**config.mk**
```make
export PLATFORM = asap7
export DESIGN_NAME = adder_unit
export DESIGN_NICKNAME = d
export VERILOG_FILES = /design/src/rtl/adder_unit.sv
export SDC_FILE = /design/constraint.sdc
export NUM_CORES = 1
export LEC_CHECK = 0
export BUFFER_PORTS_ARGS = -buffer_cell BUFx3_ASAP7_75t_R
export CORE_MARGIN = 1
export CORE_UTILIZATION = 47
export CORNER = TC
export DETAILED_ROUTE_END_ITERATION = 10
export MAX_ROUTING_LAYER = M5
export PLACE_DENSITY = 0.9
export SETUP_SLACK_MARGIN = 40.0
export SLEW_MARGIN = 30
export SYNTH_ARGS = -nofsm -noshare
export SYNTH_HDL_FRONTEND = slang
export SYNTH_SLANG_ARGS = --single-unit
```
**constraint.sdc**
```tcl
# times in ps, capacitances in fF
create_clock -name clk -period 307 [get_ports clk]
set_clock_uncertainty 5 [all_clocks]
set_input_delay 46.05 -clock clk [delete_from_list [all_inputs] [get_ports clk]]
set_output_delay 46.05 -clock clk [all_outputs]
set_load 3 [all_outputs]
```
**src/rtl/adder_unit.sv**
```systemverilog
// Registered half-adder, full-adder and WIDTH-bit ripple-carry adder paths
// sharing one operand strobe; all outputs are flops cleared by async reset.

module ha_cell (
    input  logic a,
    input  logic b,
    output logic sum,
    output logic cout
);
    assign sum  = a ^ b;
    assign cout = a & b;
endmodule

// Full adder built from two half adders; the two partial carries never both set.
module fa_cell (
    input  logic a,
    input  logic b,
    input  logic cin,
    output logic sum,
    output logic cout
);
    logic s1;
    logic c1;
    logic c2;

    ha_cell u_ha0 (.a(a),  .b(b),   .sum(s1),  .cout(c1));
    ha_cell u_ha1 (.a(s1), .b(cin), .sum(sum), .cout(c2));

    assign cout = c1 | c2;
endmodule

module rca_chain #(
    parameter int WIDTH = 4
) (
    input  logic [WIDTH-1:0] a,
    input  logic [WIDTH-1:0] b,
    input  logic             cin,
    output logic [WIDTH-1:0] sum,
    output logic             cout,
    output logic             ovf
);
    // carry[i] is the carry into bit i; carry[WIDTH] leaves the MSB.
    logic [WIDTH:0] carry;

    assign carry[0] = cin;

    for (genvar i = 0; i < WIDTH; i++) begin : g_bit
        fa_cell u_fa (
            .a    (a[i]),
            .b    (b[i]),
            .cin  (carry[i]),
            .sum  (sum[i]),
            .cout (carry[i+1])
        );
    end

    assign cout = carry[WIDTH];
    assign ovf  = carry[WIDTH] ^ carry[WIDTH-1];
endmodule

module adder_unit #(
    parameter int WIDTH = 4
) (
    input  logic             clk,
    input  logic             rst,
    input  logic             in_valid,
    input  logic             ha_a,
    input  logic             ha_b,
    input  logic             fa_a,
    input  logic             fa_b,
    input  logic             fa_cin,
    input  logic [WIDTH-1:0] rca_a,
    input  logic [WIDTH-1:0] rca_b,
    input  logic             rca_cin,
    output logic             out_valid,
    output logic             ha_sum,
    output logic             ha_cout,
    output logic             fa_sum,
    output logic             fa_cout,
    output logic [WIDTH-1:0] rca_sum,
    output logic             rca_cout,
    output logic             rca_ovf
);
    logic             ha_sum_d;
    logic             ha_cout_d;
    logic             fa_sum_d;
    logic             fa_cout_d;
    logic [WIDTH-1:0] rca_sum_d;
    logic             rca_cout_d;
    logic             rca_ovf_d;

    ha_cell u_ha (
        .a    (ha_a),
        .b    (ha_b),
        .sum  (ha_sum_d),
        .cout (ha_cout_d)
    );

    fa_cell u_fa (
        .a    (fa_a),
        .b    (fa_b),
        .cin  (fa_cin),
        .sum  (fa_sum_d),
        .cout (fa_cout_d)
    );

    rca_chain #(.WIDTH(WIDTH)) u_rca (
        .a    (rca_a),
        .b    (rca_b),
        .cin  (rca_cin),
        .sum  (rca_sum_d),
        .cout (rca_cout_d),
        .ovf  (rca_ovf_d)
    );

    // Results load only on a strobe and otherwise hold; out_valid marks the load.
    always_ff @(posedge clk or posedge rst) begin
        if (rst) begin
            out_valid <= 1'b0;
            ha_sum    <= 1'b0;
            ha_cout   <= 1'b0;
            fa_sum    <= 1'b0;
            fa_cout   <= 1'b0;
            rca_sum   <= '0;
            rca_cout  <= 1'b0;
            rca_ovf   <= 1'b0;
        end else begin
            out_valid <= in_valid;
            if (in_valid) begin
                ha_sum   <= ha_sum_d;
                ha_cout  <= ha_cout_d;
                fa_sum   <= fa_sum_d;
                fa_cout  <= fa_cout_d;
                rca_sum  <= rca_sum_d;
                rca_cout <= rca_cout_d;
                rca_ovf  <= rca_ovf_d;
            end
        end
    end
endmodule

```
==> flow_metrics.tcl <==
set metrics [dict create \
    vias_per_cell 4.65 \
    drt-total-wl_um 157 \
    antenna_cells 0 \
    cts_tree "built" \
    setup_tns_ps 0 \
    cts_setup_buffers 0 \
    vias 604 \
    clockPowerShare 0.306 \
    drt_pass1_iterations 2 \
    required_ps 326 \
    drv_slew 0 \
    path_class "in -> reg" \
    fin_nets 123 \
    grt_pass1_vias 670 \
    yosysTopAreaCellShare 0.490 \
    power_mw 0.125 \
    syn_area_per_cell_sq_um 0.142 \
    route.m3.wl_um 80 \
    drive_above_1_share 0.450 \
    max_slew_margin 0.707 \
    num_io_pins 28 \
    multi_input_area_sq_um 3.27 \
    cts_buffers 3 \
    num-fill-cells 105 \
    root_buffer "BUFx2" \
    ys_types 14 \
    ant_nets 0 \
    grt_pass1_wl_um 263 \
    worst_hold_path_type "in -> reg" \
    maxCapViolations 0 \
    gp_congestion 0.473 \
    p_int_mw 0.0866 \
    timing.fmax_mhz 4350 \
    clockBufferDepth 2 \
    wl_m4_um 11 \
    critical_path.max_fanout 2 \
    min_period_over_period 0.750 \
    fin_crit_ps 230 \
    synthesis.area_sq_um 8.52 \
    clkLatencyLatePin_ps 41 \
    p_leak_nw 8.14 \
    core_sq_um 17.1 \
    tightest_slew_ps 93.7 \
    initial_core_util 0.499 \
    die_x_um 6.26 \
    p_sw_mw 0.0384 \
    synth.yosys.seq_area_share 0.490 \
    port_buffers 27 \
    hold_violations 0 \
    grt_max_degree 17 \
    track_usage 0.0742 \
    drcViolationCount 0 \
    setup_viol 0 \
    gr-total-overflow 0 \
    seqPwrFrac 0.360 \
    ir_drop_uv 3280 \
    rows 15 \
    ys_ff_latch 11 \
    cts.htree.levels 1 \
    drtIter0Drc 4 \
    die_h_um 6.26 \
    clk_pin_slew_ps 20 \
    powerDensity_nw_per_um2 10000 \
    layout-area-overhead-vs-synth_pct 46.4 \
    synthCells 60 \
    synth_top_cell_by_area "DFFASRHQNx1" \
    critical_path_arrival_ps 249 \
    seq_area_sq_um 4.17 \
    rsz0062_at_grt "no" \
    run_status "finished, final reports clean" \
    cts_resized 0 \
    comb_power_share 0.333 \
    critPathLaunchType "input pin" \
    endpoint_kind "flop" \
    ys_top_cells_by_area "DFFASRHQNx1 49%, FAx1 12%, OA21x2 9.6%" \
    place_hpwl_um 137 \
    wl_per_cell_um 1.21 \
    hold_buffers 0 \
    die-area_sq_um 39.1 \
    wl_m2_um 47 \
    ys_warn_count 1 \
    switching_share 0.307 \
    cts.sinks 11 \
]
[cell usage in the layout (no fill, tap or decap)]
cell type	count
NAND2x1	8
BUFx2	3
OR3x2	1
DFFASRHQNx1	11
INVx2	4
AND4x1	2
BUFx3	27
BUFx10	1
AND3x1	1
NOR2x1	1
TIEHIx1	11
AO21x1	1
INVx1	15
FAx1	5
XNOR2x2	1
OA21x2	8
[kinds of logic after synthesis]
kind of cell / count (synthesis) / synth area share
other: 1 / 0.00514
buffers and inverters: 20 / 0.122
adder cells (fa/ha/maj): 5 / 0.120
XOR/XNOR: 1 / 0.0188
AND/OR/NAND/NOR: 13 / 0.139
flip-flops: 11 / 0.490
AO/OA/AOI/OAI: 9 / 0.106
[registers in the layout, summed over array words and instances, names as in the netlist]
register   cells
ha_sum         1
fa_cout        1
rca_ovf        1
rca_cout       1
out_valid      1
rca_sum        4
fa_sum         1
ha_cout        1
[area by class of cell]
cell class,instances,area share
Multi-Input combinational cell,28,0.262
Inverter,19,0.0713
Tap cell,30,0.0702
Sequential cell,11,0.335
Timing Repair Buffer,27,0.189
Tie cell,11,0.0386
Clock buffer,4,0.0339
[critical path, cell delays in order]
cell and delay [ps]:
BUFx3 16, FAx1 22, INVx1 17, FAx1 30, FAx1 35, INVx2 18, FAx1 38, OA21x2 27
[routing by layer]
metal  share of wire  vias to the layer above  global-route usage
M3              0.51                       39               0.119
M6                 0                        0                   -
M1                 -                      232                   -
M4             0.070                       21              0.0116
M5              0.11                        0              0.0428
M7                 0                        -                   -
M2              0.30                      312               0.105
[power by group through the flow]
stage | combinational, mW | clock [mW] | sequential (mW)
final | 0.0417 | 0.0383 | 0.0450
after global routing | 0.0437 | 0.0400 | 0.0453
after CTS | 0.0420 | 0.0386 | 0.0451
after detailed placement | 0.0419 | 0 | 0.0461
after global placement | 0.0412 | 0 | 0.0460
after floorplan | 0.0259 | 0 | 0.0457
[cell usage after synthesis (all sizes together)]
cell type	instances
AO21	1
AND3	1
NOR2	1
TIEHI	1
INV	19
FA	5
OR3	1
AND4	2
DFFASRHQN	11
OA21	8
NAND2	8
BUF	1
XNOR2	1
[path summary, 6_finish.rpt]
check	endpoint	depth (start not counted)	start	slack, ps
worst max-delay path	rca_sum[3]	8	rca_b[0]	77
worst min-delay path	out_valid	1	in_valid	15
worst max register to register	rca_sum[2]	2	rca_sum[2]	182
worst min register to register	rca_cout	2	rca_cout	63
max in group asynchronous	rca_ovf	2	rst	258
min in group asynchronous	fa_sum	2	rst	16
[through the flow]
step	setup WS, ps	instances	util	hold slack (ps)	area (sq um)
4_1_cts	74.3	130	0.731	14.7	12.5
3_5_place_dp	30.9	126	0.706	59.5	12.0
2_1_floorplan	60.7	70	-	30.7	8.95
6_report	76.9	130	0.731	15.3	12.5
3_3_place_gp	37.5	126	0.706	59.3	12.0
5_1_grt	67.8	130	0.731	14.5	12.5
No activity file was read; power rests on OpenSTA's default activity.
